## src/rtl/div_pkg.sv

```systemverilog
// Shared constants, state encoding and sign helpers for the iterative RV32M divider.
package div_pkg;

   localparam int unsigned XLEN  = 32;
   localparam int unsigned OP_W  = 3;
   localparam int unsigned RD_W  = 5;
   localparam int unsigned ITER  = 32;
   localparam int unsigned CNT_W = 5;

   localparam logic [OP_W-1:0] OP_DIV  = 3'b100;
   localparam logic [OP_W-1:0] OP_DIVU = 3'b101;
   localparam logic [OP_W-1:0] OP_REM  = 3'b110;
   localparam logic [OP_W-1:0] OP_REMU = 3'b111;

   localparam logic [CNT_W-1:0] LAST_ITER = CNT_W'(ITER - 1);
   localparam logic [XLEN-1:0]  INT_MIN   = {1'b1, {(XLEN-1){1'b0}}};
   localparam logic [XLEN-1:0]  ALL_ONES  = {XLEN{1'b1}};

   typedef enum logic [1:0] {
      ST_IDLE = 2'd0,
      ST_CALC = 2'd1,
      ST_DONE = 2'd2
   } div_state_e;

   function automatic logic op_is_signed(input logic [OP_W-1:0] op);
      return (op == OP_DIV) || (op == OP_REM);
   endfunction

   function automatic logic op_is_rem(input logic [OP_W-1:0] op);
      return (op == OP_REM) || (op == OP_REMU);
   endfunction

   // Two's-complement negate when neg is set; magnitude of INT_MIN stays 0x80000000.
   function automatic logic [XLEN-1:0] cond_neg(input logic [XLEN-1:0] v, input logic neg);
      return neg ? (~v + XLEN'(1)) : v;
   endfunction

endpackage

```

## src/rtl/div.sv

```systemverilog
// Iterative restoring radix-2 divider for DIV/DIVU/REM/REMU; holds the pipeline while
// a division is in flight and releases it in the result cycle.
module div
   import div_pkg::*;
(
   input  logic            clk,
   input  logic            rst_n,
   input  logic            div_start_i,
   input  logic [OP_W-1:0] div_op_i,
   input  logic [XLEN-1:0] div_dividend_i,
   input  logic [XLEN-1:0] div_divisor_i,
   input  logic [RD_W-1:0] div_rd_addr_i,
   input  logic            div_flush_i,
   output logic            div_hold_req_o,
   output logic            div_busy_o,
   output logic            div_ready_o,
   output logic [XLEN-1:0] div_result_o,
   output logic [RD_W-1:0] div_rd_addr_o
);

   div_state_e       state_q, state_d;
   logic [CNT_W-1:0] cnt_q, cnt_d;
   logic [XLEN-1:0]  rem_q, rem_d;
   logic [XLEN-1:0]  quo_q, quo_d;
   logic [XLEN-1:0]  dvs_q, dvs_d;
   logic             neg_quo_q, neg_quo_d;
   logic             neg_rem_q, neg_rem_d;
   logic             rem_sel_q, rem_sel_d;
   logic [RD_W-1:0]  rd_q, rd_d;
   logic [XLEN-1:0]  result_q, result_d;
   logic [RD_W-1:0]  rd_out_q, rd_out_d;
   logic             hold_c;

   logic            op_signed;
   logic            op_rem;
   logic            dvd_neg;
   logic            dvs_neg;
   logic [XLEN-1:0] dvd_mag;
   logic [XLEN-1:0] dvs_mag;
   logic            div_zero;
   logic            overflow;
   logic [XLEN:0]   shifted;
   logic [XLEN:0]   trial;

   // Operand decode: magnitudes and result sign rules for the incoming instruction.
   assign op_signed = op_is_signed(div_op_i);
   assign op_rem    = op_is_rem(div_op_i);
   assign dvd_neg   = op_signed & div_dividend_i[XLEN-1];
   assign dvs_neg   = op_signed & div_divisor_i[XLEN-1];
   assign dvd_mag   = cond_neg(div_dividend_i, dvd_neg);
   assign dvs_mag   = cond_neg(div_divisor_i, dvs_neg);
   assign div_zero  = (div_divisor_i == '0);
   assign overflow  = op_signed & (div_dividend_i == INT_MIN) & (div_divisor_i == ALL_ONES);

   // Trial subtract: bit XLEN set means the shifted remainder is below the divisor.
   assign shifted = {rem_q, quo_q[XLEN-1]};
   assign trial   = shifted - {1'b0, dvs_q};

   always_comb begin
      state_d   = state_q;
      cnt_d     = cnt_q;
      rem_d     = rem_q;
      quo_d     = quo_q;
      dvs_d     = dvs_q;
      neg_quo_d = neg_quo_q;
      neg_rem_d = neg_rem_q;
      rem_sel_d = rem_sel_q;
      rd_d      = rd_q;
      result_d  = '0;
      rd_out_d  = '0;
      hold_c    = 1'b0;

      unique case (state_q)
         ST_IDLE: begin
            if (div_start_i) begin
               hold_c    = 1'b1;
               rd_d      = div_rd_addr_i;
               rem_sel_d = op_rem;
               neg_quo_d = dvd_neg ^ dvs_neg;
               neg_rem_d = dvd_neg;
               if (div_zero) begin
                  state_d  = ST_DONE;
                  result_d = op_rem ? div_dividend_i : ALL_ONES;
                  rd_out_d = div_rd_addr_i;
               end else if (overflow) begin
                  state_d  = ST_DONE;
                  result_d = op_rem ? '0 : INT_MIN;
                  rd_out_d = div_rd_addr_i;
               end else begin
                  state_d = ST_CALC;
                  cnt_d   = '0;
                  rem_d   = '0;
                  quo_d   = dvd_mag;
                  dvs_d   = dvs_mag;
               end
            end
         end
         ST_CALC: begin
            hold_c = 1'b1;
            cnt_d  = cnt_q + CNT_W'(1);
            if (!trial[XLEN]) begin
               rem_d = trial[XLEN-1:0];
               quo_d = {quo_q[XLEN-2:0], 1'b1};
            end else begin
               rem_d = shifted[XLEN-1:0];
               quo_d = {quo_q[XLEN-2:0], 1'b0};
            end
            if (cnt_q == LAST_ITER) begin
               state_d  = ST_DONE;
               result_d = rem_sel_q ? cond_neg(rem_d, neg_rem_q) : cond_neg(quo_d, neg_quo_q);
               rd_out_d = rd_q;
            end
         end
         ST_DONE: begin
            state_d = ST_IDLE;
         end
         default: begin
            state_d = ST_IDLE;
         end
      endcase

      // Flush wins in every state: abandon the operation and any pending result.
      if (div_flush_i) begin
         state_d  = ST_IDLE;
         hold_c   = 1'b0;
         result_d = '0;
         rd_out_d = '0;
      end
   end

   always_ff @(posedge clk or negedge rst_n) begin
      if (!rst_n) begin
         state_q   <= ST_IDLE;
         cnt_q     <= '0;
         rem_q     <= '0;
         quo_q     <= '0;
         dvs_q     <= '0;
         neg_quo_q <= 1'b0;
         neg_rem_q <= 1'b0;
         rem_sel_q <= 1'b0;
         rd_q      <= '0;
         result_q  <= '0;
         rd_out_q  <= '0;
      end else begin
         state_q   <= state_d;
         cnt_q     <= cnt_d;
         rem_q     <= rem_d;
         quo_q     <= quo_d;
         dvs_q     <= dvs_d;
         neg_quo_q <= neg_quo_d;
         neg_rem_q <= neg_rem_d;
         rem_sel_q <= rem_sel_d;
         rd_q      <= rd_d;
         result_q  <= result_d;
         rd_out_q  <= rd_out_d;
      end
   end

   // Hold is combinational so the start cycle itself is frozen; it is forced low in reset.
   assign div_hold_req_o = rst_n & hold_c;
   assign div_busy_o     = (state_q != ST_IDLE);
   assign div_ready_o    = (state_q == ST_DONE);
   assign div_result_o   = result_q;
   assign div_rd_addr_o  = rd_out_q;

endmodule
```

## config.mk

```make
export PLATFORM = asap7
export DESIGN_NAME = div
export DESIGN_NICKNAME = d
export VERILOG_FILES = /design/src/rtl/div_pkg.sv /design/src/rtl/div.sv
export SDC_FILE = /design/constraint.sdc
export NUM_CORES = 1
export LEC_CHECK = 0
export ABC_AREA = 0
export BUFFER_PORTS_ARGS = -buffer_cell BUFx2_ASAP7_75t_R
export CORE_MARGIN = 1
export CORE_UTILIZATION = 60
export CORNER = WC
export CTS_CLUSTER_SIZE = 12
export DETAILED_ROUTE_END_ITERATION = 7
export GPL_TIMING_DRIVEN = 1
export PLACE_DENSITY = 0.81
export SYNTH_ARGS = -nofsm -noshare
export SYNTH_HDL_FRONTEND = slang
export SYNTH_SLANG_ARGS = --single-unit
export TNS_END_PERCENT = 20
```

## constraint.sdc

```tcl
# times in ps, capacitances in fF
create_clock -name clk -period 1390 [get_ports clk]
set_clock_uncertainty 10 [all_clocks]
set_input_delay 278 -clock clk [delete_from_list [all_inputs] [get_ports clk]]
set_output_delay 278 -clock clk [all_outputs]
set_load 1 [all_outputs]
```

-- Yosys cells after proc, flatten, opt, wreduce, memory -nomap -nowiden
Index checks and enable logic that the tools add are counted.
- mux-type cells: 44
- equal/unequal tests: 13
- $add $sub $neg: 6
- bitwise logic cells: 12
- reductions and logical operators: 10
- operators with widths (kind ; count):
    2-to-1 mux 32 bit ; 21
    case mux 32 bit (2 select lines) ; 3
    adder 32 x 1 -> 32 bit (second input constant) ; 4
    NOT 32 bit ; 4
    equality test 32 bit (second input constant) ; 2
    2-to-1 mux 5 bit ; 8
    subtractor 33 x 32 -> 33 bit ; 1
    zero test 32 bit ; 1
    case mux 5 bit (2 select lines) ; 2
    2-to-1 mux 2 bit ; 5
    equality test 3 bit (second input constant) ; 3
    AND reduction 4 bit ; 2
    inequality test 2 bit (second input constant) ; 3
    inequality test 3 bit (second input constant) ; 2
    adder 5 x 1 -> 5 bit (second input constant) ; 1
    bitwise AND 1 bit ; 5
    equality test 5 bit (second input constant) ; 1
    case mux 2 bit (2 select lines) ; 1
    AND reduction 2 bit ; 2
    nonzero test 2 bit ; 2
    2-to-1 mux 1 bit ; 3
    equality test 2 x 1 -> 1 bit (second input constant) ; 1
    equality test 2 bit (second input constant) ; 1
    zero test 2 bit ; 1
    4 further kinds ; 6
- word-level logic and storage cells: 96
- bits of input ports: 76
- bits in registers: 148
- output and inout port bits: 40

-- Longest topological paths before layout
Gate-level depths: netlist of the first run.
- depth after elaboration: 10
- gate-level depth with buffers: 20

-- Worst setup path before layout of the first run
No wires, ideal clock.
- path type: input port to flip-flop
- from: input port div_divisor_i[4]
- to: register quo_q[30]
- data required time: 1342.2 ps
- path slack: 136.6 ps
- data arrival time: 1205.6 ps
- stages on the path: 16
- path buffers: 2
- library setup time: 37.8 ps
- cells stage by stage: OR5x1 > OR4x1 > OR4x1 > OR4x1 > OR5x1 > OR5x1 > OR3x1 > OR3x1 > NOR3x1 > AOI21x1 > NAND2x1 > AOI21x1 > BUFx2 > BUFx3 > OA211x2 > AOI21x1
- word-level cells in the longest chain between the ends: 4
- RTL lines (element ; line ; text):
    start, declared ; div.sv:11 ; input logic [XLEN-1:0] div_divisor_i,
    equality test 32 bit ; div.sv:53 ; assign overflow = op_signed & (div_dividend_i == INT_MIN) & (div_divisor_i == ALL_ONES);
    bitwise AND 1 bit ; div.sv:53 ;
    inequality test 2 bit (no source line) ; n/a ;
    AND reduction 4 bit (no source line) (*) ; n/a ;
    end signal, assigned ; div.sv:148 ; quo_q <= quo_d;
    end, declared ; div.sv:24 ; logic [XLEN-1:0] quo_q, quo_d;
Mark *: on every way between the ends. The rest lies on a longest branch, timed or not.
A chain may end at the register's enable or synchronous reset.

-- Worst setup path in the final report of the first run
- from: input port div_divisor_i[4]
- to: register quo_q[28]
Same word-level chain as after synthesis.

==> impl_metrics.tcl, run 1 <==
set metrics [dict create \
    status "completed" \
    grt_pass1_wl_microns 7110 \
    die_h_microns 20.4 \
    yosys.area_share.simple_pct 22.7 \
    root_buffer "BUFx4" \
    cts-resized-gates 0 \
    cts.clk_slew.worst_paths_ps 23 \
    tightest_slew_ps 241 \
    fin_crit_ps 1252 \
    total_leakage_power_nw 2510 \
    wire_per_inst_microns 2.37 \
    initial_core_util_pct 61.2 \
    min_path_type "flip-flop to flip-flop" \
    path_cells "BUFx2 > OR5x1 > OR4x1 > OR4x1 > OR4x1 > OR5x1 > OR5x1 > OR3x1 > OR3x1 > NOR3x1 > AOI21x1 > NAND2x1 > AOI21x1 > BUFx6f > OA211x2 > AOI21x1" \
    first_pass_iters 4 \
    synth_compound_area_share_pct 28.6 \
    gr-usage-m4_pct 3.09 \
    grt_overflow 0 \
    drc 0 \
    required_ps 1463 \
    netlist_area_sq_um 203 \
    crit_slowest_cell "OR5x1" \
    slew_violations 0 \
    pin_count 116 \
    fill_cells 1814 \
    gr-max-usage-layer "M2" \
    grt_max_degree 61 \
    place.gp.congestion 0.608 \
    worstPathArrival_ps 1325 \
    nets 1855 \
    yosys.area_share.adder_pct 1.07 \
    vias_per_cell 8.24 \
    use_m3_pct 27.0 \
    final-setup-viol-count 0 \
    htree_levels 4 \
    critPathMaxStageDelay_ps 97 \
    min_to "rem_q[27]" \
    worstSetupEndpointType "flip-flop" \
    dp_cells 1893 \
    synthMostInstantiatedCell "DFFASRHQNx1" \
    coreArea_sq_um 332 \
    die_w_microns 20.4 \
    clockBufferDepth 2 \
    power_density_mw_per_mm2 1460 \
    portBuffers 115 \
    cp_max_fo 51 \
    clk-insertion-delay-late_ps 128 \
    post-cts-setup-buffers 0 \
    max_slew_margin_pct 24.8 \
    holdPathStages 1 \
    synth_xor_area_share_pct 13.8 \
    synth_warnings 1 \
    cts_buffers 17 \
    ys_ff_latch 148 \
    grt_use_total_pct 13.2 \
    synth_comb_area_leader "compound AO/OA/AOI/OAI gates" \
    drtAntennaViolNets 0 \
    drtIter0Drc 449 \
    layout-drive-gt1-share_pct 41.2 \
    syn_to_final_growth_pct 8.69 \
    hp-start "rem_q[27]" \
    cts_hold_buf 0 \
    critPathKind "input port to flip-flop" \
    rsz0062_at_grt "false" \
    synthFlopType "DFFASRHQNx1" \
    irDropWorstVdd_mv 0.748 \
    rr_worst_depth 17 \
    hold_viol 0 \
    timing.rr.end "div_result_o[28]" \
    drv_cap 0 \
    n_antenna_cell 0 \
    r2r_slack_ps 152 \
    synth.area.top_cells "DFFASRHQNx1 28%, XNOR2x2 8.7%, OA21x2 7.0%" \
    avgSynthCellArea_sq_um 0.129 \
    cts_tree "built" \
    routed_wl_microns 4550 \
    cts.sinks 148 \
    vias 15800 \
    use_m2_pct 31.4 \
    stdcell_count 1922 \
    synth.distinct_cells 40 \
    rows 67 \
    worstSetupStartpointType "input port" \
    r2r_start "dvs_q[0]" \
    async_flop_share_pct 100 \
    die_area_sq_um 416 \
    grt_pass1_vias 14200 \
    period_share_pct 90.1 \
    place_hpwl_microns 3530 \
    ys_top_cells_by_count "148 x DFFASRHQNx1, 139 x NAND2x1, 139 x OA21x2, 128 x AO21x1, 117 x AND2x2" \
    yosysSeqAreaShare_pct 27.6 \
    postSynthCellCount 1580 \
    fmax_mhz 799 \
    fin_tns_setup_ps 0 \
    synth_top_area_share_pct 27.6 \
    synth_top_cell_by_area "DFFASRHQNx1" \
]
-- registers in the layout, summed over array words and instances (netlist names) --
register and flops:
rem_sel_q 1, dvs_q 32, div_result_o 32, rem_q 32, neg_quo_q 1, rd_q 5
cnt_q 5, neg_rem_q 1, quo_q 32, div_rd_addr_o 5, state_q 2
-- through the flow --
step	setup slack, ps	total power [mW]	area, sq um	hold slack (ps)	utilization [%]
after floorplan	137	0.219	210	78.7	-
final	138	0.323	221	85.8	66.5
after detailed placement	41.8	0.237	216	83.6	65.2
after global placement	61.7	0.236	216	84.8	65.2
after CTS	162	0.322	221	85.0	66.5
after global routing	116	0.333	221	86.7	66.5
-- worst max-delay path: cells and delay by family --
kind / cells / cell delay (ps)
AND/OR/NAND/NOR: 10 / 755
buffers and inverters: 2 / 86
AO/OA/AOI/OAI: 4 / 171
-- power by group --
group | switching [mW] | internal (mW) | total, mW
logic | 0.0617 | 0.0701 | 0.134
registers | 0.0181 | 0.0852 | 0.104
clock network | 0.0387 | 0.0467 | 0.0855
-- cells in the final DEF, fill, tap and decap left out, types with 7 or more instances in the layout --
cell type	synthesis	layout
OAI21x1	22	22
OR4x1	11	11
BUFx2	100	130
XOR2x2	65	65
AOI21x1	52	52
INVx1	110	110
OR5x1	7	7
AO32x1	20	20
AND3x1	75	75
AND2x2	117	117
AND5x1	18	18
OR3x1	42	42
NOR2x1	33	33
MAJx2	15	15
OR2x2	25	25
AO22x1	9	9
AO221x1	18	18
NAND2x1	139	139
OAI22x1	24	24
AND4x1	33	33
XNOR2x2	110	110
AO21x1	128	127
BUFx10	0	16
DFFASRHQNx1	148	148
OA21x2	139	139
TIEHIx1	1	148
OA211x2	80	80
-- cell families (layout without fill, tap and decap cells) --
logic type | after synthesis | after routing
AO/OA/AOI/OAI | 518 | 518
AND/OR/NAND/NOR | 506 | 506
buffers and inverters | 216 | 277
XOR/XNOR | 175 | 175
flip-flops | 148 | 148
adder cells (fa/ha/maj) | 16 | 16
other | 1 | 148
-- final cells by class --
class / count / area (sq um) / share of cell area, %
Inverter: 110 / 4.81 / 2.18
Clock inverter: 8 / 0.671 / 0.304
Tie cell: 148 / 6.47 / 2.93
Tap cell: 134 / 3.91 / 1.77
Sequential cell: 148 / 56.1 / 25.4
Multi-Input combinational cell: 1215 / 135 / 60.9
Timing Repair Buffer: 138 / 10.6 / 4.79
Clock buffer: 21 / 3.86 / 1.75
-- how the worst max path moves through the flow --
stage	start	end	cells after the start
detailed placement	div_divisor_i[4]	quo_q[5]	16
CTS	dvs_q[0]	div_result_o[28]	17
floorplan	div_divisor_i[4]	quo_q[30]	16
global route	dvs_q[0]	div_result_o[28]	17
finish	div_divisor_i[4]	quo_q[28]	16
global placement	div_divisor_i[4]	quo_q[0]	16
-- layer usage --
layer | vias to the layer above | routed length (microns)
M6 | 0 | 0
M7 | - | 0
M1 | 5821 | -
M4 | 92 | 618
M5 | 0 | 106
M3 | 1275 | 2220
M2 | 8658 | 1610
Note: power is estimated with default switching activity, not from simulation.
==> inputs of run 2 (changes only) <==
CORE_ASPECT_RATIO = 1.4   (was not set)
==> run 2 against run 1 <==
Against the previous run: maximum frequency up 0.19%; core utilization increased by 0.74 points; highest routed layer unchanged; clock power grew 47%; critical endpoint is now quo_q[6]; first-iteration DRC count is 22% lower.
==> impl_metrics.tcl, run 2 (synthesis results as in run 1) <==
set metrics [dict create \
    rows 80 \
    final-setup-viol-count 0 \
    critPathMaxStageDelay_ps 99 \
    r2r_slack_ps 171 \
    syn_to_final_growth_pct 10.8 \
    irDropWorstVdd_mv 1.20 \
    cts_tree "built" \
    dp_cells 1921 \
    drtIter0Drc 352 \
    status "completed" \
    cp_max_fo 48 \
    drtAntennaViolNets 0 \
    layout-drive-gt1-share_pct 41.4 \
    path_cells "BUFx2 > OR5x1 > OR4x1 > OR4x1 > OR4x1 > OR5x1 > OR5x1 > OR3x1 > OR3x1 > NOR3x1 > AOI21x1 > NAND2x1 > AOI21x1 > BUFx6f > OA211x2 > AOI21x1" \
    fin_tns_setup_ps 0 \
    cts_hold_buf 0 \
    grt_max_degree 63 \
    routed_wl_microns 4680 \
    post-cts-setup-buffers 0 \
    endpoint "quo_q[6]" \
    clk-insertion-delay-late_ps 117 \
    die_area_sq_um 417 \
    hp-start "rem_q[27]" \
    cts_buffers 17 \
    switching_share_pct 35.7 \
    startpoint "div_divisor_i[3]" \
    pwr-share-seq_pct 28.5 \
    worstPathArrival_ps 1310 \
    wl_m2_microns 1490 \
    vias 15700 \
    pin_count 116 \
    fin_crit_ps 1249 \
    min_path_type "flip-flop to flip-flop" \
    place_hpwl_microns 3640 \
    power_density_mw_per_mm2 1620 \
    dr_wl_m3_microns 2580 \
    path_buf_inv 2 \
    die_h_microns 23.8 \
    cp_top_family "simple AND/OR/NAND/NOR gates" \
    worstSetupStartpointType "input port" \
    drc 0 \
    fill_cells 1782 \
    m4_wirelength_microns 487 \
    slew_violations 0 \
    grt_use_total_pct 13.5 \
    period_share_pct 89.9 \
    final_area_sq_um 225 \
    fmax_mhz 800 \
    first_pass_iters 4 \
    die_w_microns 17.6 \
    worstSetupEndpointType "flip-flop" \
    crit_slowest_cell "OR5x1" \
    layout_common_cells "148 x DFFASRHQNx1, 148 x TIEHIx1, 139 x NAND2x1, 139 x OA21x2, 132 x BUFx2" \
    rsz0062_at_grt "false" \
    portBuffers 115 \
    htree_levels 4 \
    max_slew_margin_pct 26.6 \
    placed_cell_area_sq_um 217 \
    fin_ws_ps 141 \
    timing.rr.end "div_result_o[28]" \
    grt_pass1_vias 14200 \
    n_antenna_cell 0 \
    power.internal_mw 0.231 \
    stdcell_count 1953 \
    coreArea_sq_um 335 \
    cts.sinks 148 \
    place.gp.congestion 0.619 \
    clockBufferDepth 2 \
    combinationalPowerShare_pct 36.9 \
    required_ps 1450 \
    pre_cts_slack_ps 54.7 \
    r2r_start "dvs_q[0]" \
    vias_per_cell 8.06 \
    root_buffer "BUFx8" \
    grt_pass1_wl_microns 7240 \
    initial_core_util_pct 60.7 \
    cts-resized-gates 0 \
    hold_viol 0 \
    cts.clk_slew.worst_paths_ps 19 \
    p_sw_mw 0.130 \
    grt_overflow 0 \
    clockPowerShare_pct 34.6 \
    drv_cap 0 \
    wire_per_inst_microns 2.40 \
    worst-path-stages 16 \
    rr_worst_depth 17 \
    nets 1857 \
    whs_ps 88.9 \
    total_leakage_power_nw 2570 \
    tightest_slew_ps 235 \
    critPathKind "input port to flip-flop" \
]
==> run 2: cell count changes in the layout (fill, tap and decap cells not counted), sizes merged <==
cell / previous run / this run
CKINVDC: 0 / 4
BUF: 159 / 160
==> run 2: worst reg2reg max path, stage delays in order, from the launching register on <==
cell and delay, ps:
DFFASRHQNx1 123, INVx1 61, AND2x2 54, FAx1 51, MAJx2 59, OA211x2 42
AO221x1 57, AND3x1 52, OA21x2 53, AO21x1 129, AOI21x1 55, NAND2x1 49
AND4x1 88, AND4x1 116, AND5x1 80, NOR2x1 19, XNOR2x2 54, AO21x1 33
==> run 2: how the worst min path moves through the flow <==
stage                      endpoint  slack, ps  depth (start not counted)
after floorplan           rem_q[27]         79                          1
after global placement    rem_q[27]         85                          1
after detailed placement  rem_q[27]         85                          1
after CTS                 rem_q[27]         87                          1
after global routing      rem_q[27]         91                          1
final                     rem_q[27]         89                          1
==> run 2: power groups by stage <==
stage / combinational [mW] / sequential (mW) / clock (mW)
global placement: 0.131 / 0.105 / 0
global route: 0.140 / 0.105 / 0.130
CTS: 0.133 / 0.103 / 0.126
detailed placement: 0.133 / 0.105 / 0
floorplan: 0.120 / 0.0990 / 0
finish: 0.134 / 0.104 / 0.126
==> run 2: per-layer routing <==
layer,vias to the layer above,share of wire [%],track usage [%]
M5,0,2.6,3.11
M2,8722,32,28.2
M7,-,0,0
M4,99,10,2.87
M1,5828,-,-
M6,0,0,0
M3,1097,55,31.1
==> run 2: per-stage QoR <==
stage / total power [mW] / util [%]
2_1_floorplan: 0.219 / -
3_3_place_gp: 0.236 / 64.9
3_5_place_dp: 0.238 / 64.9
4_1_cts: 0.363 / 67.3
5_1_grt: 0.374 / 67.3
6_report: 0.364 / 67.3
==> run 2: layout make-up <==
class | count | area, sq um | share of cell area [%]
clock inverter | 12 | 2.14 | 0.952
timing repair buffer | 140 | 10.6 | 4.69
clock buffer | 20 | 5.89 | 2.62
tap | 160 | 4.67 | 2.07
tie | 148 | 6.47 | 2.88
inverter | 110 | 4.81 | 2.14
multi-input combinational | 1215 | 135 | 59.7
sequential | 148 | 56.1 | 24.9
==> inputs of run 3 (changes only) <==
CORE_UTILIZATION = 30   (was 60)
HOLD_SLACK_MARGIN = 8.0   (was not set)
PLACE_DENSITY = not set   (was 0.81)
==> run 3 against run 2 <==
Against the previous run: flip-flop and latch count did not move; sequential share of layout area down 0.25 points; via count decreased by 0.22%; wire length up 9.7%; worst hold slack worse by 1.5 ps; critical path type unchanged; count of clock-buffer cells in the layout unchanged; global-route usage down 5.8 points; largest cell class unchanged; critical endpoint is now quo_q[28]; die area rose by 89%; core utilization decreased by 33 points.
==> impl_metrics.tcl, run 3 (synthesis results as in run 1) <==
set metrics [dict create \
    status "completed" \
    worstSetupStartpointType "input port" \
    min_path_type "flip-flop to flip-flop" \
    vias_per_cell 7.77 \
    die_area_sq_um 787 \
    path_cells "BUFx2 > OR5x1 > OR4x1 > OR4x1 > OR4x1 > OR5x1 > OR5x1 > OR3x1 > OR3x1 > NOR3x1 > AOI21x1 > NAND2x1 > AO21x2 > BUFx6f > BUFx3 > AOI21x1" \
    cts.sinks 148 \
    place.gp.congestion 0.577 \
    portBuffers 115 \
    fill_cells 3140 \
    clockBufferDepth 2 \
    cts_hold_buf 0 \
    hp-start "quo_q[7]" \
    cts-resized-gates 0 \
    grt_use_total_pct 7.72 \
    timing.rr.end "div_result_o[28]" \
    worstSetupEndpointType "flip-flop" \
    tightest_slew_ps 235 \
    holdPathStages 1 \
    min_to "quo_q[7]" \
    layout_common_cells "148 x DFFASRHQNx1, 148 x TIEHIx1, 139 x NAND2x1, 139 x OA21x2, 133 x BUFx2" \
    drc 0 \
    vias 15700 \
    rr_worst_depth 17 \
    total_leakage_power_nw 2580 \
    root_buffer "BUFx8" \
    pin_count 116 \
    irDropWorstVdd_mv 0.802 \
    rows 113 \
    slew_violations 0 \
    rsz0062_at_grt "false" \
    routed_wl_microns 5130 \
    power_density_mw_per_mm2 1610 \
    critPathMaxStageDelay_ps 96 \
    cp_max_fo 16 \
    wire_per_inst_microns 2.54 \
    die_h_microns 32.8 \
    hold_viol 0 \
    dp_cells 1989 \
    drtAntennaViolNets 0 \
    crit_slowest_cell "AO21x2" \
    initial_core_util_pct 30.4 \
    cts_tree "built" \
    layout-drive-gt1-share_pct 41.4 \
    htree_levels 4 \
    nets 1859 \
    coreArea_sq_um 669 \
    max_slew_margin_pct 26.7 \
    r2r_start "dvs_q[0]" \
    period_share_pct 89.2 \
    stdcell_count 2021 \
    grt_pass1_wl_microns 7760 \
    drv_cap 0 \
    startpoint "div_divisor_i[4]" \
    grt_max_degree 74 \
    drtIter0Drc 334 \
    fmax_mhz 807 \
    power_mw 0.367 \
    first_pass_iters 4 \
    n_antenna_cell 0 \
    place_hpwl_microns 4020 \
    required_ps 1473 \
    worstPathArrival_ps 1323 \
    die_w_microns 24.0 \
    grt_pass1_vias 13900 \
    post-cts-setup-buffers 0 \
    clk-insertion-delay-late_ps 119 \
    cts_buffers 17 \
    fin_tns_setup_ps 0 \
    cts.clk_slew.worst_paths_ps 21 \
    critPathKind "input port to flip-flop" \
    fin_crit_ps 1240 \
    r2r_slack_ps 163 \
    grt_overflow 0 \
    syn_to_final_growth_pct 11.9 \
    final-setup-viol-count 0 \
]
==> run 3: cell type report <==
class,instances,area [sq um],area share (%)
clock buffers,20,5.92,2.60
inverters,110,4.81,2.12
repair buffers,142,10.8,4.75
multi-input cells,1215,135,59.2
tie cells,148,6.47,2.85
flip-flops and latches,148,56.1,24.7
clock inverters,12,2.19,0.962
well taps,226,6.59,2.90
==> run 3: critical path: cells and delay by family <==
kind	cells	cell delay [ps]
simple gates	10	738
buf+inv	3	142
compound gates	3	147
==> run 3: worst max-delay path by stage <==
stage / slack (ps) / endpoint
after floorplan: 137 / quo_q[30]
after global placement: 62 / quo_q[28]
after detailed placement: 53 / quo_q[28]
after CTS: 169 / quo_q[29]
after global routing: 134 / quo_q[28]
final: 150 / quo_q[28]
==> run 3: through the flow <==
| step | hold WS [ps] | area, sq um | worst slack (ps) | utilization (%) |
|---|---|---|---|---|
| final | 87.5 | 227 | 150 | 34.0 |
| after global routing | 92.6 | 227 | 134 | 34.0 |
| after CTS | 87.3 | 227 | 169 | 34.0 |
| after detailed placement | 87.3 | 219 | 52.7 | 32.8 |
| after global placement | 85.0 | 219 | 62.0 | 32.8 |
| after floorplan | 78.7 | 210 | 137 | - |
==> run 3: where the power goes <==
part	leakage (nW)	internal (mW)	switching, mW
Sequential	324	0.0853	0.0178
Combinational	2100	0.0701	0.0628
Clock	152	0.0764	0.0516
Total	2580	0.232	0.132
==> run 3: routing by layer <==
layer | wire length, microns | track usage (%) | up-vias | share of wire [%]
M5 | 85 | 1.38 | 2 | 1.7
M1 | - | - | 5832 | -
M6 | 0 | 0 | 0 | 0
M4 | 353 | 1.23 | 91 | 6.9
M3 | 2640 | 16.5 | 872 | 51
M2 | 2050 | 18.2 | 8914 | 40
M7 | 0 | 0 | - | 0
